This design was run with a modified .lib file in place of the original IHP SG13G2 PDK's. Gate delays, capacitances and power were changed (see the excerpt below), so these are not the results of the original IHP SG13G2. The PDK's .lef, .gds and wire RC files are unchanged.

File: config.mk
export PLATFORM = ihp-sg13g2
export DESIGN_NAME = cordic_step_sequencer
export DESIGN_NICKNAME = d
export VERILOG_FILES = /design/src/rtl/cordic_step_sequencer.sv
export SDC_FILE = /design/constraint.sdc
export NUM_CORES = 1
export LEC_CHECK = 0
export ABC_CLOCK_PERIOD_IN_PS = 3600
export BUFFER_PORTS_ARGS = -buffer_cell sg13g2_buf_2
export CAP_MARGIN = 20
export CORE_MARGIN = 24
export CORE_UTILIZATION = 66
export DETAILED_ROUTE_END_ITERATION = 6
export GPL_TIMING_DRIVEN = 0
export LIB_FILES = /design/modified/sg13g2_stdcell_typ_1p20V_25C.lib
export PLACE_DENSITY = 0.88
export SLEW_MARGIN = 20
export SYNTH_ARGS = -nofsm -noshare
export SYNTH_HDL_FRONTEND = slang
export SYNTH_SLANG_ARGS = --single-unit
File: constraint.sdc
create_clock -name clk -period 3.6 [get_ports clk]
set_input_delay 0.36 -clock clk [delete_from_list [all_inputs] [get_ports clk]]
set_output_delay 0.36 -clock clk [all_outputs]
set_load 0.005 [all_outputs]
File: src/rtl/cordic_step_sequencer.sv
// cordic_step_sequencer: after one start pulse, streams the per-iteration
// angle constant (delta_z) and shift index for a full CORDIC run in linear,
// circular or hyperbolic mode, over a valid/ready handshake.
//
// state  | meaning
// -------+-------------------------------------------------------------
// S_IDLE | waiting for start; outputs quiet, err pulses on mode = 3
// S_RUN  | presenting a beat; advances only on out_valid && out_ready
module cordic_step_sequencer #(
  parameter int DATA_WIDTH  = 16,
  parameter int ITERATIONS  = 16,
  parameter int SHIFT_WIDTH = 5
) (
  input  logic                   clk,
  input  logic                   rst,
  input  logic                   start,
  input  logic [1:0]             mode,
  output logic                   busy,
  output logic                   out_valid,
  input  logic                   out_ready,
  output logic [DATA_WIDTH-1:0]  delta_z,
  output logic [SHIFT_WIDTH-1:0] shift,
  output logic                   last,
  output logic                   done,
  output logic                   err
);

  typedef enum logic {S_IDLE, S_RUN} state_t;

  localparam logic [1:0] M_LIN  = 2'd0;
  localparam logic [1:0] M_CIRC = 2'd1;
  localparam logic [1:0] M_HYP  = 2'd2;
  localparam logic [1:0] M_RSV  = 2'd3;

  // Q2.30 master values are reduced to Q2.(DATA_WIDTH-2) by a rounded right shift.
  localparam int          RED_SH   = 32 - DATA_WIDTH;
  localparam logic [32:0] RND_HALF = (RED_SH > 0) ? (33'd1 << ((RED_SH > 0) ? RED_SH - 1 : 0)) : 33'd0;

  // Q2.30 master table. Beyond i = 9 the cubic term of atan/atanh rounds away,
  // so both collapse onto the linear 2^-i entry.
  function automatic logic [31:0] master_angle(input logic [1:0] m, input logic [SHIFT_WIDTH-1:0] i);
    logic [31:0] pow2;
    pow2 = (int'(i) >= 31) ? 32'd1 : (32'h4000_0000 >> i);
    master_angle = pow2;
    if (m == M_CIRC) begin
      case (int'(i))
        0:       master_angle = 32'h3243_F6A9;
        1:       master_angle = 32'h1DAC_6705;
        2:       master_angle = 32'h0FAD_BAFD;
        3:       master_angle = 32'h07F5_6EA7;
        4:       master_angle = 32'h03FE_AB77;
        5:       master_angle = 32'h01FF_D55C;
        6:       master_angle = 32'h00FF_FAAB;
        7:       master_angle = 32'h007F_FF55;
        8:       master_angle = 32'h003F_FFEB;
        9:       master_angle = 32'h001F_FFFD;
        31:      master_angle = 32'h0000_0000;
        default: master_angle = pow2;
      endcase
    end else if (m == M_HYP) begin
      case (int'(i))
        0:       master_angle = 32'h0000_0000;  // atanh(1) diverges; never emitted
        1:       master_angle = 32'h2327_D4F5;
        2:       master_angle = 32'h1058_AEFB;
        3:       master_angle = 32'h080A_C48E;
        4:       master_angle = 32'h0401_5623;
        5:       master_angle = 32'h0200_2AB1;
        6:       master_angle = 32'h0100_0556;
        7:       master_angle = 32'h0080_00AB;
        8:       master_angle = 32'h0040_0015;
        9:       master_angle = 32'h0020_0003;
        default: master_angle = pow2;
      endcase
    end
  endfunction

  // Tiny angles still have to nudge z, so the constant never drops below 1 LSB.
  function automatic logic [DATA_WIDTH-1:0] step_angle(input logic [1:0] m, input logic [SHIFT_WIDTH-1:0] i);
    logic [DATA_WIDTH-1:0] r;
    r = DATA_WIDTH'(({1'b0, master_angle(m, i)} + RND_HALF) >> RED_SH);
    if ((int'(i) > DATA_WIDTH - 2) || (r == '0)) r = DATA_WIDTH'(1);
    return r;
  endfunction

  state_t                 state_q, state_d;
  logic [1:0]             mode_q, mode_d;
  logic [SHIFT_WIDTH-1:0] idx_q, idx_d;
  logic [SHIFT_WIDTH-1:0] beat_q, beat_d;
  logic [6:0]             rpt_q, rpt_d;
  logic                   dup_q, dup_d;
  logic                   busy_q, busy_d;
  logic                   out_valid_q, out_valid_d;
  logic [DATA_WIDTH-1:0]  delta_z_q, delta_z_d;
  logic [SHIFT_WIDTH-1:0] shift_q, shift_d;
  logic                   last_q, last_d;
  logic                   done_q, done_d;
  logic                   err_q, err_d;

  logic                   hyp_rpt_hit;
  logic [SHIFT_WIDTH-1:0] nxt_idx;
  logic                   nxt_dup;
  logic [1:0]             step_mode;
  logic [SHIFT_WIDTH-1:0] step_idx;
  logic [DATA_WIDTH-1:0]  step_dz;

  // Next-state and next-beat computation; the beat that will be presented
  // after this edge is looked up here so every output leaves a flop.
  always_comb begin
    state_d     = state_q;
    mode_d      = mode_q;
    idx_d       = idx_q;
    beat_d      = beat_q;
    rpt_d       = rpt_q;
    dup_d       = dup_q;
    busy_d      = busy_q;
    out_valid_d = out_valid_q;
    delta_z_d   = delta_z_q;
    shift_d     = shift_q;
    last_d      = last_q;
    done_d      = 1'b0;
    err_d       = 1'b0;

    // Hyperbolic convergence needs indices 4, 13, 40, ... (k -> 3k+1) twice.
    hyp_rpt_hit = (mode_q == M_HYP) && (int'(idx_q) == int'(rpt_q));
    nxt_idx     = idx_q + SHIFT_WIDTH'(1);
    nxt_dup     = 1'b0;
    if (hyp_rpt_hit && !dup_q) begin
      nxt_idx = idx_q;
      nxt_dup = 1'b1;
    end

    step_mode = mode_q;
    step_idx  = nxt_idx;
    if (state_q == S_IDLE) begin
      step_mode = mode;
      step_idx  = (mode == M_HYP) ? SHIFT_WIDTH'(1) : '0;
    end
    step_dz = step_angle(step_mode, step_idx);

    if (state_q == S_IDLE) begin
      if (start) begin
        if (mode == M_RSV) begin
          err_d = 1'b1;
        end else begin
          state_d     = S_RUN;
          mode_d      = mode;
          idx_d       = step_idx;
          beat_d      = '0;
          rpt_d       = 7'd4;
          dup_d       = 1'b0;
          busy_d      = 1'b1;
          out_valid_d = 1'b1;
          delta_z_d   = step_dz;
          shift_d     = step_idx;
          last_d      = (ITERATIONS == 1);
        end
      end
    end else if (out_valid_q && out_ready) begin
      if (last_q) begin
        state_d     = S_IDLE;
        busy_d      = 1'b0;
        out_valid_d = 1'b0;
        last_d      = 1'b0;
        done_d      = 1'b1;
      end else begin
        idx_d     = nxt_idx;
        dup_d     = nxt_dup;
        if (hyp_rpt_hit && dup_q) rpt_d = 7'(3 * int'(rpt_q) + 1);
        beat_d    = beat_q + SHIFT_WIDTH'(1);
        delta_z_d = step_dz;
        shift_d   = nxt_idx;
        last_d    = (int'(beat_q) + 1 == ITERATIONS - 1);
      end
    end
  end

  // State and output registers with synchronous reset.
  always_ff @(posedge clk) begin
    if (rst) begin
      state_q     <= S_IDLE;
      mode_q      <= M_LIN;
      idx_q       <= '0;
      beat_q      <= '0;
      rpt_q       <= 7'd4;
      dup_q       <= 1'b0;
      busy_q      <= 1'b0;
      out_valid_q <= 1'b0;
      delta_z_q   <= '0;
      shift_q     <= '0;
      last_q      <= 1'b0;
      done_q      <= 1'b0;
      err_q       <= 1'b0;
    end else begin
      state_q     <= state_d;
      mode_q      <= mode_d;
      idx_q       <= idx_d;
      beat_q      <= beat_d;
      rpt_q       <= rpt_d;
      dup_q       <= dup_d;
      busy_q      <= busy_d;
      out_valid_q <= out_valid_d;
      delta_z_q   <= delta_z_d;
      shift_q     <= shift_d;
      last_q      <= last_d;
      done_q      <= done_d;
      err_q       <= err_d;
    end
  end

  assign busy      = busy_q;
  assign out_valid = out_valid_q;
  assign delta_z   = delta_z_q;
  assign shift     = shift_q;
  assign last      = last_q;
  assign done      = done_q;
  assign err       = err_q;

endmodule

File: ihp-sg13g2_excerpts/config.mk
# Some lines of ihp-sg13g2/config.mk
# A value set with ?= is a default, which the design's own settings replace.
export DONT_USE_CELLS += \
sg13g2_lgcp_1 \
sg13g2_sighold \
sg13g2_slgcp_1 \
sg13g2_dfrbp_2
export IO_PLACER_V ?= Metal2
export IO_PLACER_H ?= Metal3
export CORE_MARGIN ?= 17.5
export PLACE_DENSITY ?= 0.65
export MIN_ROUTING_LAYER    ?= Metal2
export MAX_ROUTING_LAYER    ?= Metal5
File: ihp-sg13g2_excerpts/tech.lef
# Some lines of ihp-sg13g2/lef/sg13g2_tech.lef
LAYER Metal2
  TYPE ROUTING ;
  DIRECTION VERTICAL ;
  PITCH 0.48 ;
  WIDTH 0.20 ;
END Metal2
LAYER Metal3
  TYPE ROUTING ;
  DIRECTION HORIZONTAL ;
  PITCH 0.42 ;
  WIDTH 0.20 ;
END Metal3
LAYER Metal4
  TYPE ROUTING ;
  DIRECTION VERTICAL ;
  PITCH 0.48 ;
  WIDTH 0.20 ;
END Metal4
LAYER Metal5
  TYPE ROUTING ;
  DIRECTION HORIZONTAL ;
  PITCH 0.42 ;
  WIDTH 0.20 ;
END Metal5
# Some lines of ihp-sg13g2/lef/sg13g2_stdcell.lef
SITE CoreSite
  CLASS CORE ;
  SIZE 0.48 BY 3.78 ;
END CoreSite
File: ihp-sg13g2_excerpts/setRC.tcl
# Some lines of ihp-sg13g2/setRC.tcl
# Resistance in kohm and capacitance in pF, per um of wire. Final timing uses extracted values instead.
set_layer_rc -layer Metal2 -resistance 2.53519E-03 -capacitance 1.69121E-04
set_layer_rc -layer Metal3 -resistance 1.54329E-03 -capacitance 1.82832E-04
set_layer_rc -layer Metal4 -resistance 6.31424E-04 -capacitance 1.66454E-04
set_layer_rc -layer Metal5 -resistance 6.84051E-04 -capacitance 8.57431E-05
set_wire_rc -signal -resistance 2.07259E-03 -capacitance 1.73072E-04
set_wire_rc -clock -resistance 2.48603E-03 -capacitance 1.44812E-04
File: ihp-sg13g2_excerpts/modified/cells.lib
/* modified .lib: these are not the original PDK's values */
/* An excerpt, not the whole library; the values are the modified ones that the flow read. It holds,
   for a selection of cell families, the type with the most total area after synthesis of the first
   run. Some cells of the worst setup path after layout of the first run are included. Some of that
   path's arcs have their delay table, with only the index points near the path's slews and loads.
   Of an arc's conditions, only those that set its delay on the path are kept. The other tables are
   samples, cut to their first index points. Everything else is left out. */
/* /design/modified/sg13g2_stdcell_typ_1p20V_25C.lib (modified) */
library (sg13g2_stdcell_typ_1p20V_25C) {
  delay_model : table_lookup;
  capacitive_load_unit (1,pf);
  leakage_power_unit : "1pW";
  time_unit : "1ns";
  voltage_unit : "1V";
  nom_voltage : 1.2;
  power_lut_template (POWER_7x7ds1) {
    variable_1 : input_transition_time;
    variable_2 : total_output_net_capacitance;
  }
  lu_table_template (TIMING_DELAY_7x7ds1) {
    variable_1 : input_net_transition;
    variable_2 : total_output_net_capacitance;
  }
  power_lut_template (passive_POWER_7x1ds1) {
    variable_1 : input_transition_time;
  }
  cell (sg13g2_a21oi_1) {
    area : 9.072;
    cell_leakage_power : 167.136;
    pin (Y) {
      direction : "output";
      function : "!((A1*A2)+B1)";
      internal_power () {
        related_pin : "B1";
        rise_power (POWER_7x7ds1) {
          index_1 ("0.0186, 0.0966");
          index_2 ("0.001, 0.0234, 0.039");
          values ( \
            "0.0019843, 0.00238021, 0.00234369", \
            "0.00193171, 0.00216001, 0.00220251" \
          );
        }
      }
    }
    pin (A1) {
      direction : "input";
      capacitance : 0.00256183;
    }
    pin (A2) {
      direction : "input";
      capacitance : 0.00259207;
    }
    pin (B1) {
      direction : "input";
      capacitance : 0.00244655;
    }
  }
  cell (sg13g2_a221oi_1) {
    area : 14.5152;
    pin (Y) {
      direction : "output";
      function : "!((A1*A2)+(B1*B2)+C1)";
      timing () {
        related_pin : "B1";
        timing_sense : negative_unate;
        timing_type : combinational;
        when : "(A1 * !A2 * B2 * !C1)";
        cell_rise (TIMING_DELAY_7x7ds1) {
          index_1 ("0.0966, 0.174");
          index_2 ("0.001, 0.0234");
          values ( \
            "0.137979, 0.368323", \
            "0.159992, 0.397666" \
          );
        }
      }
    }
    pin (A1) {
      direction : "input";
      capacitance : 0.00252157;
    }
    pin (A2) {
      direction : "input";
      capacitance : 0.0025521;
    }
    pin (B1) {
      direction : "input";
      capacitance : 0.00248585;
    }
    pin (B2) {
      direction : "input";
      capacitance : 0.0025675;
    }
    pin (C1) {
      direction : "input";
      capacitance : 0.00242752;
    }
  }
  cell (sg13g2_and2_1) {
    area : 9.072;
    cell_leakage_power : 184.397;
    pin (X) {
      direction : "output";
      function : "(A*B)";
      timing () {
        related_pin : "A";
        timing_sense : positive_unate;
        timing_type : combinational;
        cell_rise (TIMING_DELAY_7x7ds1) {
          index_1 ("0.0186, 0.0966");
          index_2 ("0.001, 0.0234");
          values ( \
            "0.053038, 0.108066", \
            "0.0787898, 0.134596" \
          );
        }
      }
    }
    pin (A) {
      direction : "input";
      capacitance : 0.00221203;
    }
    pin (B) {
      direction : "input";
      capacitance : 0.00220642;
    }
  }
  cell (sg13g2_buf_1) {
    area : 7.2576;
    cell_leakage_power : 126.865;
    pin (X) {
      direction : "output";
      function : "A";
    }
    pin (A) {
      direction : "input";
      capacitance : 0.00201442;
    }
  }
  cell (sg13g2_buf_2) {
    area : 9.072;
    pin (X) {
      direction : "output";
      function : "A";
      timing () {
        related_pin : "A";
        timing_sense : positive_unate;
        timing_type : combinational;
        cell_rise (TIMING_DELAY_7x7ds1) {
          index_1 ("0.0966, 0.174, 0.3294");
          index_2 ("0.001, 0.0468, 0.078");
          values ( \
            "0.0607805, 0.10707, 0.135486", \
            "0.0765265, 0.123779, 0.152238", \
            "0.0993148, 0.149316, 0.177312" \
          );
        }
      }
    }
    pin (A) {
      direction : "input";
      capacitance : 0.00233114;
    }
  }
  cell (sg13g2_dfrbpq_1) {
    area : 48.9888;
    cell_leakage_power : 352.256;
    pin (Q) {
      direction : "output";
      function : "IQ";
      timing () {
        related_pin : "CLK";
        timing_sense : non_unate;
        timing_type : rising_edge;
        cell_rise (TIMING_DELAY_7x7ds1) {
          index_1 ("0.0186, 0.0966, 0.174");
          index_2 ("0.001, 0.0234");
          values ( \
            "0.15006, 0.212694", \
            "0.186128, 0.249314", \
            "0.21077, 0.27384" \
          );
        }
      }
    }
    pin (CLK) {
      direction : "input";
      capacitance : 0.00326822;
      internal_power () {
        rise_power (passive_POWER_7x1ds1) {
          index_1 ("0.0186, 0.0966, 0.174");
          values ( \
            "0.00596527, 0.00575667, 0.00577093" \
          );
        }
      }
    }
    pin (D) {
      direction : "input";
      capacitance : 0.00167515;
    }
    pin (RESET_B) {
      direction : "input";
      capacitance : 0.00600226;
    }
    ff (IQ,IQN) {
      clear : "RESET_B'";
      clocked_on : "CLK";
      next_state : "D";
    }
  }
  cell (sg13g2_inv_1) {
    area : 5.4432;
    cell_leakage_power : 44.1022;
    pin (Y) {
      direction : "output";
      function : "!(A)";
      timing () {
        related_pin : "A";
        timing_sense : negative_unate;
        timing_type : combinational;
        cell_rise (TIMING_DELAY_7x7ds1) {
          index_1 ("0.0186, 0.0966, 0.174");
          index_2 ("0.001, 0.0234");
          values ( \
            "0.0158348, 0.0653706", \
            "0.0306717, 0.0980818", \
            "0.0380837, 0.123993" \
          );
        }
      }
    }
    pin (A) {
      direction : "input";
      capacitance : 0.00252336;
    }
  }
  cell (sg13g2_mux2_1) {
    area : 18.144;
    cell_leakage_power : 172.437;
    pin (X) {
      direction : "output";
      function : "(!S*A0)+(S*A1)";
      timing () {
        related_pin : "S";
        timing_sense : negative_unate;
        timing_type : combinational;
        when : "(A0 * !A1)";
        cell_fall (TIMING_DELAY_7x7ds1) {
          index_1 ("0.0966, 0.174, 0.3294");
          index_2 ("0.001, 0.0234, 0.039");
          values ( \
            "0.154793, 0.214197, 0.246821", \
            "0.173939, 0.233238, 0.265996", \
            "0.201404, 0.260787, 0.293455" \
          );
        }
      }
    }
    pin (A0) {
      direction : "input";
      capacitance : 0.00247469;
    }
    pin (A1) {
      direction : "input";
      capacitance : 0.0025673;
    }
    pin (S) {
      direction : "input";
      capacitance : 0.00449478;
    }
  }
  cell (sg13g2_nand2_1) {
    area : 7.2576;
    cell_leakage_power : 113.744;
    pin (Y) {
      direction : "output";
      function : "!(A*B)";
    }
    pin (A) {
      direction : "input";
      capacitance : 0.0034054;
    }
    pin (B) {
      direction : "input";
      capacitance : 0.00351418;
    }
  }
  cell (sg13g2_nand3_1) {
    area : 9.072;
    pin (Y) {
      direction : "output";
      function : "!(A*B*C)";
      timing () {
        related_pin : "B";
        timing_sense : negative_unate;
        timing_type : combinational;
        cell_fall (TIMING_DELAY_7x7ds1) {
          index_1 ("0.0186, 0.0966");
          index_2 ("0.001, 0.0234");
          values ( \
            "0.0479833, 0.169779", \
            "0.0713708, 0.200759" \
          );
        }
      }
    }
    pin (A) {
      direction : "input";
      capacitance : 0.00339813;
    }
    pin (B) {
      direction : "input";
      capacitance : 0.0035512;
    }
    pin (C) {
      direction : "input";
      capacitance : 0.00351542;
    }
  }
  cell (sg13g2_nor2_1) {
    area : 7.2576;
    cell_leakage_power : 71.3142;
    pin (Y) {
      direction : "output";
      function : "!(A+B)";
      internal_power () {
        related_pin : "B";
        rise_power (POWER_7x7ds1) {
          index_1 ("0.0186, 0.0966, 0.174");
          index_2 ("0.001, 0.0234, 0.039");
          values ( \
            "0.00126675, 0.00150368, 0.0015051", \
            "0.00121944, 0.00136004, 0.00138018", \
            "0.00130683, 0.0013475, 0.00135829" \
          );
        }
      }
    }
    pin (A) {
      direction : "input";
      capacitance : 0.00325353;
    }
    pin (B) {
      direction : "input";
      capacitance : 0.00312339;
    }
  }
  cell (sg13g2_nor4_2) {
    area : 21.7728;
    pin (Y) {
      direction : "output";
      function : "!(A+B+C+D)";
      timing () {
        related_pin : "D";
        timing_sense : negative_unate;
        timing_type : combinational;
        cell_rise (TIMING_DELAY_7x7ds1) {
          index_1 ("0.0966, 0.174, 0.3294");
          index_2 ("0.001, 0.0468");
          values ( \
            "0.0856718, 0.361876", \
            "0.103366, 0.388908", \
            "0.128115, 0.445886" \
          );
        }
      }
    }
    pin (A) {
      direction : "input";
      capacitance : 0.006162;
    }
    pin (B) {
      direction : "input";
      capacitance : 0.00611736;
    }
    pin (C) {
      direction : "input";
      capacitance : 0.0060691;
    }
    pin (D) {
      direction : "input";
      capacitance : 0.00592135;
    }
  }
  cell (sg13g2_o21ai_1) {
    area : 9.072;
    cell_leakage_power : 122.841;
    pin (Y) {
      direction : "output";
      function : "!((A1+A2)*B1)";
      timing () {
        related_pin : "A1";
        timing_sense : negative_unate;
        timing_type : combinational;
        cell_rise (TIMING_DELAY_7x7ds1) {
          index_1 ("0.0186, 0.0966, 0.174");
          index_2 ("0.001, 0.0234");
          values ( \
            "0.05481, 0.183374", \
            "0.0781856, 0.209946", \
            "0.0933849, 0.232687" \
          );
        }
      }
    }
    pin (A1) {
      direction : "input";
      capacitance : 0.00320297;
    }
    pin (A2) {
      direction : "input";
      capacitance : 0.00317357;
    }
    pin (B1) {
      direction : "input";
      capacitance : 0.00304915;
    }
  }
  cell (sg13g2_or2_1) {
    area : 9.072;
    cell_leakage_power : 121.789;
    pin (X) {
      direction : "output";
      function : "(A+B)";
      timing () {
        related_pin : "A";
        timing_sense : positive_unate;
        timing_type : combinational;
        cell_rise (TIMING_DELAY_7x7ds1) {
          index_1 ("0.0186, 0.0966, 0.174");
          index_2 ("0.001, 0.0234");
          values ( \
            "0.0586214, 0.127235", \
            "0.0972716, 0.166429", \
            "0.122197, 0.192259" \
          );
        }
      }
    }
    pin (A) {
      direction : "input";
      capacitance : 0.00281437;
    }
    pin (B) {
      direction : "input";
      capacitance : 0.00261872;
    }
  }
  cell (sg13g2_tiehi) {
    area : 7.2576;
    cell_leakage_power : 54.5821;
    pin (L_HI) {
      direction : "output";
      function : "1";
    }
  }
  cell (sg13g2_xnor2_1) {
    area : 14.5152;
    cell_leakage_power : 202.558;
    pin (Y) {
      direction : "output";
      function : "!(A^B)";
      timing () {
        related_pin : "A";
        timing_sense : non_unate;
        timing_type : combinational;
        cell_rise (TIMING_DELAY_7x7ds1) {
          index_1 ("0.0186, 0.0966");
          index_2 ("0.001, 0.0234");
          values ( \
            "0.0348135, 0.119306", \
            "0.0524402, 0.139893" \
          );
        }
      }
    }
    pin (A) {
      direction : "input";
      capacitance : 0.0062964;
    }
    pin (B) {
      direction : "input";
      capacitance : 0.00569891;
    }
  }
}
(results with the modified .lib)
[Use of the excerpt's cells after synthesis of the first run]
Cells by type
  dfrbpq_1: number 40, area 1959.6 um^2
  a21oi_1: number 40, area 362.9 um^2
  nor2_1: number 48, area 348.4 um^2
  o21ai_1: number 36, area 326.6 um^2
  nand2_1: number 43, area 312.1 um^2
  buf_1: number 42, area 304.8 um^2
  xnor2_1: number 13, area 188.7 um^2
  nand3_1: number 18, area 163.3 um^2
  a221oi_1: number 10, area 145.2 um^2
  mux2_1: number 8, area 145.2 um^2
  and2_1: number 15, area 136.1 um^2
  inv_1: number 14, area 76.2 um^2
  buf_2: number 5, area 45.4 um^2
  nor4_2: number 2, area 43.5 um^2
  or2_1: number 4, area 36.3 um^2
  tiehi: number 1, area 7.3 um^2
  other types (19): number 116, area 1296.7 um^2
  all cells: number 455, area 5898.0 um^2

[Cell delays on the worst setup path of the routed design of the first run]
Extracted parasitics: loads include the wires, and delays are computed at the effective capacitance, not at the whole load.
Launch
  kind: reg2reg
  clock arrival at the launching flip-flop: 0.1390 ns
Arcs
  dfrbpq_1: arc CLK -> Q, transitions rise -> rise, input wire delay 0.0000 ns, input transition 0.0312 ns, fanout 3, output load 0.0131 pF, cell delay 0.1897 ns
  nor2b_2: arc B_N -> Y, transitions rise -> rise, input wire delay 0.0001 ns, input transition 0.0595 ns, fanout 5, output load 0.0319 pF, cell delay 0.1876 ns
  nand4_1: arc D -> Y, transitions rise -> fall, input wire delay 0.0007 ns, input transition 0.1471 ns, fanout 4, output load 0.0218 pF, cell delay 0.2629 ns
  nor4_2: arc D -> Y, transitions fall -> rise, input wire delay 0.0003 ns, input transition 0.2400 ns, fanout 5, output load 0.0307 pF, cell delay 0.3075 ns
  buf_2: arc A -> X, transitions rise -> rise, input wire delay 0.0003 ns, input transition 0.3181 ns, fanout 3, output load 0.0128 pF, cell delay 0.1104 ns
  buf_1: arc A -> X, transitions rise -> rise, input wire delay 0.0001 ns, input transition 0.0312 ns, fanout 8, output load 0.0458 pF, cell delay 0.1186 ns
  mux2_1: arc S -> X, transitions rise -> fall, input wire delay 0.0012 ns, input transition 0.1246 ns, fanout 3, output load 0.0142 pF, cell delay 0.1967 ns
  nor2_1: arc A -> Y, transitions fall -> rise, input wire delay 0.0001 ns, input transition 0.0605 ns, fanout 5, output load 0.0241 pF, cell delay 0.1915 ns
  nand4_1: arc D -> Y, transitions rise -> fall, input wire delay 0.0001 ns, input transition 0.2080 ns, fanout 2, output load 0.0108 pF, cell delay 0.1939 ns
  a221oi_1: arc B1 -> Y, transitions fall -> rise, input wire delay 0.0002 ns, input transition 0.1436 ns, fanout 2, output load 0.0134 pF, cell delay 0.2807 ns
  nand2b_1: arc A_N -> Y, transitions rise -> rise, input wire delay 0.0002 ns, input transition 0.2555 ns, fanout 3, output load 0.0169 pF, cell delay 0.1530 ns
  nand3_1: arc B -> Y, transitions rise -> fall, input wire delay 0.0002 ns, input transition 0.0799 ns, fanout 1, output load 0.0106 pF, cell delay 0.1212 ns
  a21oi_1: arc A2 -> Y, transitions fall -> rise, input wire delay 0.0002 ns, input transition 0.1110 ns, fanout 1, output load 0.0034 pF, cell delay 0.1143 ns
At the end point
  arrival: 2.5709 ns
  data required time: 3.6101 ns
  slack: 1.0392 ns

(results with the modified .lib)
==> results of run 1 <==
layout by cell type, fill, tap and decap left out, types with 3 or more instances in the layout:
cell and n:
a21o_1 11, a21oi_1 40, a221oi_1 10, a22oi_1 16
and2_1 15, and3_1 3, and4_1 5, buf_1 66
buf_2 34, buf_4 10, dfrbpq_1 40, inv_1 14
mux2_1 8, nand2_1 43, nand2b_1 12, nand3_1 18
nand3b_1 8, nand4_1 18, nor2_1 48, nor2b_1 8
nor3_1 16, nor4_1 4, o21ai_1 36, or2_1 4
tiehi 40, xnor2_1 13, xor2_1 3
where the power goes:
part           switching (uW)  internal (uW)
Sequential               5.12            335
Combinational             103           45.1
Clock                     112           77.7
state kept, by name, summed over array words and instances (netlist names):
| name | count |
|---|---|
| beat_q | 5 |
| last | 1 |
| err | 1 |
| dup_q | 1 |
| state_q | 1 |
| done | 1 |
| delta_z | 15 |
| out_valid | 1 |
| rpt_q | 7 |
| shift | 5 |
| mode_q | 2 |
layout make-up:
cell class	count	area, um2
Multi-Input combinational cell	351	3480
Clock buffer	9	131
Sequential cell	40	1960
Buffer	48	365
Inverter	14	76.2
Tie cell	41	298
Fill cell	419	1790
Timing Repair Buffer	53	437
metrics by stage:
stage               power, uW  instances  cell area [um2]
finish                    678        556             6750
detailed placement        487        547             6620
global route              717        556             6750
floorplan                 436        494             6180
global placement          477        523             6440
CTS                       680        556             6750
routing by layer:
layer | routed length, um | global-route usage [%] | up-vias
Metal5 | 65 | 0 | -
Metal3 | 5990 | 14.4 | 282
Metal1 | - | - | 1791
Metal4 | 1760 | 0.693 | 14
Metal2 | 6320 | 25.8 | 1645
critical path, stage by stage, from the launching register on:
cell and delay, ps:
dfrbpq_1 190, nor2b_2 190, nand4_1 260, nor4_2 310, buf_2 110, buf_1 120
mux2_1 200, nor2_1 190, nand4_1 190, a221oi_1 280, nand2b_1 150, nand3_1 120
a21oi_1 110
cells by family (layout without fill, tap and decap cells):
family | Yosys count | after routing
XOR/XNOR | 16 | 16
AO/OA/AOI/OAI | 115 | 115
other | 2 | 41
AND/OR/NAND/NOR | 212 | 212
flip-flops | 40 | 40
buffers and inverters | 62 | 124
multiplexers | 8 | 8
path summary, 6_finish.rpt:
path         cells after the start    endpoint        from  slack (ps)
min reg2reg                      2  delta_z[6]  delta_z[6]         280
min                              2  delta_z[6]  delta_z[6]         280
max reg2reg                     12  delta_z[4]   mode_q[1]        1040
max                             12  delta_z[4]   mode_q[1]        1040
==> metrics.md, run 1 <==
| Metric | Value |
|---|---|
| Leak | `between 0.1 and 0.15 uW` |
| Die height | `143 um` |
| Final core area utilization | `79.1%` |
| Vias in the first global route | `3,567` |
| Most area-consuming cells after synthesis | `dfrbpq_1, a21oi_1, nor2_1` |
| Fraction of synthesized area in multiplexers | `2.46%` |
| Share of cells above drive strength 1 | `9.35%` |
| Hold-fix buffers, CTS | `0` |
| Core Rows | `24` |
| Setup WS post-layout | `~1000 ps` |
| Fin. Hold Viols | `0` |
| DP HPWL | `11,400 um` |
| Syn avg cell area | `13.0 um2` |
| Final wirelength | `~14,000 um` |
| Antenna viol nets, final | `0` |
| GRT overflow | `0` |
| Yosys reg bits | `40` |
| Synth top cells by count | `nor2_1, nand2_1, buf_1` |
| Pwr per Cell Area | `about 100 nW/um2` |
| WP data arrival | `2570 ps` |
| Initial Utilization | `69.1%` |
| WP data required | `3610 ps` |
| Setup violators final | `0` |
| Largest net degree at the start of global routing | `9` |
| FMAX | `0.391 GHz` |
| Vias | `3,732` |
| I/O Buffers | `29` |
| Slew margin rel. | `84.9%` |
| Yosys top cell by area | `dfrbpq_1` |
| Post-synth cell types | `35` |
| Min Hold Slack | `278 ps` |
| DRC | `0` |
| Core area | `approximately 8500 um2` |
| Synth warnings | `1` |
| Crit path time final | `~2600 ps` |
| RSZ-0062 raised after global routing | `false` |
| Pre-CTS setup slack | `~1100 ps` |
| First-pass GRT wire length | `between 20,000 and 25,000 um` |
| Peak VDD IR | `approximately 1.1 mV` |
| Most frequent cell after synthesis | `nor2_1` |
| Antenna Cells | `0` |
| Total CTS buffers | `9` |
| Worst skew pair latency | `140 ps` |
| Via-to-Cell Ratio | `6.71` |
| Die Area | `20,300 um2` |
| Clk Tree Root Cell | `buf_4` |
| Xor/xnor cell area share of the yosys netlist | `between 3 and 4%` |
| Setup Buffers After CTS | `0` |
| Sequential share of the synthesized area | `33.2%` |
| Slew Viols, Final | `0` |
| Worst hold-check path type | `flip-flop to flip-flop` |
| Synth-to-layout area growth | `14.4%` |
| CP endpoint kind | `flip-flop` |
| Max-fanout violation count | `0` |
| Largest family of logic cells by synthesized area | `simple AND/OR/NAND/NOR gates` |
| Mapped Cells | `455` |
| Gates resized, CTS repair | `0` |
| Simple-gate share of the synthesized area | `32.7%` |
| Clk buf depth | `2` |
| Routed wire per std cell | `25.4 um` |
| Sink Count | `40` |
| Fin Setup TNS | `0 ps` |
| Max-capacitance violation count | `0` |
| Commonest register cell after synthesis | `dfrbpq_1` |
| # nets final | `~560` |
| Top-area cell type share of the netlist area | `33.2%` |
| Total track usage | `9.85%` |
| Actual slew at the worst max-slew pin | `approximately 380 ps` |
| Gpl congestion | `0.554` |
| Tap cells | `0` |
| Compound-gate portion of the synthesized area | `20.0%` |
| Iteration-0 DRC Markers | `343` |
| Horiz. Die Dim | `143 um` |
| # IOs | `32` |
| Worst-path fanout max | `8` |
| Initial antenna violation count | `0` |
| CTS tree | `done` |
| Startpoint types | `flip-flop` |
| Tcrit/Tclk final | `71.1%` |
| 1st-pass router iterations | `5` |
| Worst Setup Path Type | `flip-flop to flip-flop` |
| Worst-path clk slew | `roughly 30 ps` |
| H-tree levels | `3` |
| Status | `complete, no violations` |
| Setup Skew | `approximately 9.0 ps` |
| Post-Syn Area | `5900 um2` |
(Power assumes the default switching activity.)
==> run 2, diff against run 1 <==
--- a/config.mk
+++ b/config.mk
@@ -5,15 +5,16 @@
 export SDC_FILE = /design/constraint.sdc
 export NUM_CORES = 1
 export LEC_CHECK = 0
-export ABC_CLOCK_PERIOD_IN_PS = 3600
+export ABC_AREA = 1
+export ABC_CLOCK_PERIOD_IN_PS = 2700
 export BUFFER_PORTS_ARGS = -buffer_cell sg13g2_buf_2
 export CAP_MARGIN = 20
 export CORE_MARGIN = 24
-export CORE_UTILIZATION = 66
+export CORE_UTILIZATION = 60
 export DETAILED_ROUTE_END_ITERATION = 6
 export GPL_TIMING_DRIVEN = 0
 export LIB_FILES = /design/modified/sg13g2_stdcell_typ_1p20V_25C.lib
-export PLACE_DENSITY = 0.88
+export PLACE_DENSITY = 0.82
 export SLEW_MARGIN = 20
 export SYNTH_ARGS = -nofsm -noshare
 export SYNTH_HDL_FRONTEND = slang
==> constraint.sdc (replaced) <==
create_clock -name clk -period 2.7 [get_ports clk]
set_input_delay 0.27 -clock clk [delete_from_list [all_inputs] [get_ports clk]]
set_output_delay 0.27 -clock clk [all_outputs]
set_load 0.005 [all_outputs]
(results with the modified .lib)
==> run 2 against run 1 <==
Against the previous run: power increased by 44%; wire length decreased by 29%; setup slack lost 750 ps; sequential power up 40%; critical path type unchanged; largest cell class unchanged; sequential share of layout area up 3.9 points; final cell count down 8.1%; via count shrank 24%.
==> metrics.md, run 2 <==
| Metric | Value |
|---|---|
| Status | `complete, no violations (unchanged)` |
| Die height | `141 um (was 143 um)` |
| Fin. Hold Viols | `0 (unchanged)` |
| R2r worst-path depth | `26 (was 12)` |
| Commonest non-fill, non-tap cell in the layout | `inv_1 (was buf_1)` |
| WP data required | `2730 ps (was 3610 ps)` |
| Max stage delay on crit path | `210 ps (was 310 ps)` |
| Worst Setup Path Type | `flip-flop to flip-flop (unchanged)` |
| R2R Path Start | `shift[3] (was mode_q[1])` |
| Most area-consuming cells after synthesis | `dfrbpq_1, o21ai_1, nand2_1 (was dfrbpq_1, a21oi_1, nor2_1)` |
| Post-synth cell types | `32 (was 35)` |
| Worst Setup EP | `delta_z[0] (was delta_z[4])` |
| FMAX | `0.415 GHz (was 0.391 GHz)` |
| Pwr per Cell Area | `163 nW/um2 (was 100 nW/um2)` |
| Worst-path fanout max | `8 (unchanged)` |
| DRC | `0 (unchanged)` |
| Yosys top cell by area | `dfrbpq_1 (unchanged)` |
| GR peak layer | `Metal2 (unchanged)` |
| Metal4 global-route usage | `0.493% (was 0.693%)` |
| Slowest stage cell on the critical path | `dfrbpq_1 (was nor4_2)` |
| Tap cells | `0 (unchanged)` |
| Total CTS buffers | `9 (unchanged)` |
| Antenna viol nets, final | `0 (unchanged)` |
| Sequential share of the synthesized area | `38.0% (was 33.2%)` |
| Vias | `2,845 (was 3,732)` |
| Metal3 GRT Util | `12.0% (was 14.4%)` |
| WP data arrival | `2440 ps (was 2570 ps)` |
| Xor/xnor cell area share of the yosys netlist | `4.51% (was 3.94%)` |
| Slew margin rel. | `90.6% (was 84.9%)` |
| Core area | `8050 um2 (was 8530 um2)` |
| Initial Utilization | `64.0% (was 69.1%)` |
| CP startpoint | `shift[3] (was mode_q[1])` |
| RSZ-0062 raised after global routing | `false (unchanged)` |
| Top cell by count, worst path | `inv_1 (was nand4_1)` |
| Metal2 global-route usage | `16.8% (was 25.8%)` |
| Share of cells above drive strength 1 | `12.3% (was 9.35%)` |
| Sink Count | `40 (unchanged)` |
| Tcrit/Tclk final | `89.2% (was 71.1%)` |
| Max-capacitance violation count | `0 (unchanged)` |
| Post-Syn Area | `5150 um2 (was 5900 um2)` |
| Mapped Cells | `418 (was 455)` |
| Worst hold-check path type | `flip-flop to flip-flop (unchanged)` |
| Setup violators final | `0 (unchanged)` |
| Commonest non-fill, non-tap cells in the layout | `inv_1, nand2_1, o21ai_1 (was buf_1, nor2_1, nand2_1)` |
| Leak | `0.151 uW (was 0.137 uW)` |
| Worst-path clk slew | `30 ps (about the same)` |
| Vias in the first global route | `2,841 (was 3,567)` |
| Fraction of synthesized area in multiplexers | `0% (was 2.46%)` |
| Clk buf depth | `2 (unchanged)` |
| Top-area cell type share of the netlist area | `38.0% (was 33.2%)` |
| Startpoint types | `flip-flop (unchanged)` |
| Layout fillers | `409 (was 419)` |
| Actual slew at the worst max-slew pin | `235 ps (was 380 ps)` |
| Max reg flops | `15 (unchanged)` |
| Initial antenna violation count | `0 (unchanged)` |
| Via-to-Cell Ratio | `5.57 (was 6.71)` |
| Commonest register cell after synthesis | `dfrbpq_1 (unchanged)` |
| Largest family of logic cells by synthesized area | `simple AND/OR/NAND/NOR gates (unchanged)` |
| Yosys reg bits | `40 (unchanged)` |
| GRT overflow | `0 (unchanged)` |
| Die Area | `19,800 um2 (was 20,300 um2)` |
| First-pass GRT wire length | `16,400 um (was 22,600 um)` |
| Crit path time final | `2410 ps (was 2560 ps)` |
| Total track usage | `7.22% (was 9.85%)` |
| Syn avg cell area | `12.3 um2 (was 13.0 um2)` |
| Horiz. Die Dim | `141 um (was 143 um)` |
| 1st-pass router iterations | `4 (was 5)` |
| Clk Tree Root Cell | `buf_4 (unchanged)` |
| Peak VDD IR | `1.85 mV (was 1.12 mV)` |
| Synth-to-layout area growth | `15.6% (was 14.4%)` |
| R2R Path End | `delta_z[0] (was delta_z[4])` |
| Max-fanout violation count | `0 (unchanged)` |
| Min Hold Slack | `289 ps (was 278 ps)` |
| Slew Viols, Final | `0 (unchanged)` |
| CP endpoint kind | `flip-flop (unchanged)` |
| Antenna Cells | `0 (unchanged)` |
| Fin Setup TNS | `0 ps (unchanged)` |
| Simple-gate share of the synthesized area | `29.9% (was 32.7%)` |
| DP HPWL | `8090 um (was 11,400 um)` |
| Routed wire per std cell | `19.7 um (was 25.4 um)` |
| Final wirelength | `10,100 um (was 14,100 um)` |
| Core Rows | `23 (was 24)` |
| Largest net degree at the start of global routing | `9 (unchanged)` |
| Flop2flop setup slack | `290 ps (was 1040 ps)` |
| # IOs | `32 (unchanged)` |
| Compound-gate portion of the synthesized area | `15.8% (was 20.0%)` |
| Iteration-0 DRC Markers | `214 (was 343)` |
| Synth top cells by count | `inv_1, nand2_1, o21ai_1 (was nor2_1, nand2_1, buf_1)` |
| CTS tree | `done (unchanged)` |
| Synth warnings | `1 (unchanged)` |
| Gpl congestion | `0.508 (was 0.554)` |
| # nets final | `519 (was 564)` |
| Worst skew pair latency | `130 ps (was 140 ps)` |
| H-tree levels | `3 (unchanged)` |
| Setup Skew | `2.74 ps (was 8.98 ps)` |
| I/O Buffers | `30 (was 29)` |
| Most frequent cell after synthesis | `inv_1 (was nor2_1)` |
==> run 2: cell count changes in the layout (fill, tap and decap cells not counted), sizes merged, moves of 10 or more <==
cell,change
a22oi,-13
inv,+66
nand4,-11
and2,-13
a21oi,-29
o21ai,+19
buf,-42
nand2,+25
a221oi,-10
==> run 2: what timing repair did <==
| item | in CTS | in global routing |
|---|---|---|
| setup endpoints to repair | 0 | 3 |
| setup buffers | 0 | 3 |
| gates resized for setup | 0 | 1 |
| hold buffers | 0 | 0 |
==> run 2: where the power goes <==
part | total (uW) | switching (uW) | internal, uW
registers | 475 | 16.3 | 459
logic | 263 | 189 | 73.8
clock network | 236 | 133 | 103
==> run 2: logic make-up (layout without fill, tap and decap cells) <==
kind of cell           after synthesis  in the layout
other                                2             41
flip-flops                          40             40
XOR/XNOR                            16             16
AO/OA/AOI/OAI                       84             84
buffers and inverters               94            148
AND/OR/NAND/NOR                    182            182
==> run 2: per-layer routing <==
| metal | vias up | wire, um |
|---|---|---|
| Metal1 | 1503 | - |
| Metal2 | 1216 | 4700 |
| Metal3 | 124 | 4600 |
| Metal4 | 2 | 752 |
| Metal5 | - | 34 |
==> run 2: worst min path at each step <==
| stage | depth (start not counted) | endpoint | start | slack, ps |
|---|---|---|---|---|
| final | 2 | last | beat_q[2] | 290 |
| after global routing | 3 | err | mode[0] | 290 |
| after CTS | 2 | last | beat_q[2] | 290 |
| after detailed placement | 2 | last | beat_q[2] | 280 |
| after global placement | 2 | last | beat_q[2] | 270 |
| after floorplan | 2 | last | beat_q[2] | 260 |
==> run 2: critical path: cells and delay by family (launching register included) <==
kind                   cells  cell delay (ps)
XOR/XNOR                   1               80
flip-flops                 1              210
AO/OA/AOI/OAI              1              140
buffers and inverters      8              460
AND/OR/NAND/NOR           16             1410
==> run 2: layout make-up <==
| class | instances | area [um2] | share of cell area (%) |
|---|---|---|---|
| Timing Repair Buffer | 45 | 388 | 6.52 |
| Inverter | 80 | 450 | 7.55 |
| Multi-Input combinational cell | 282 | 2590 | 43.5 |
| Tie cell | 41 | 298 | 4.99 |
| Buffer | 14 | 143 | 2.41 |
| Clock buffer | 9 | 131 | 2.19 |
| Sequential cell | 40 | 1960 | 32.9 |
==> run 2: per-stage QoR <==
step / setup WS [ps] / area [um2] / util (%) / total power (uW) / std cells
2_1_floorplan: 721 / 5440 / - / 649 / 457
3_3_place_gp: 300 / 5710 / 70.9 / 722 / 487
3_5_place_dp: 191 / 5800 / 72.0 / 736 / 499
4_1_cts: 164 / 5930 / 73.6 / 983 / 508
5_1_grt: 3.23 / 5960 / 74.0 / 1050 / 511
6_report: 291 / 5960 / 74.0 / 974 / 511
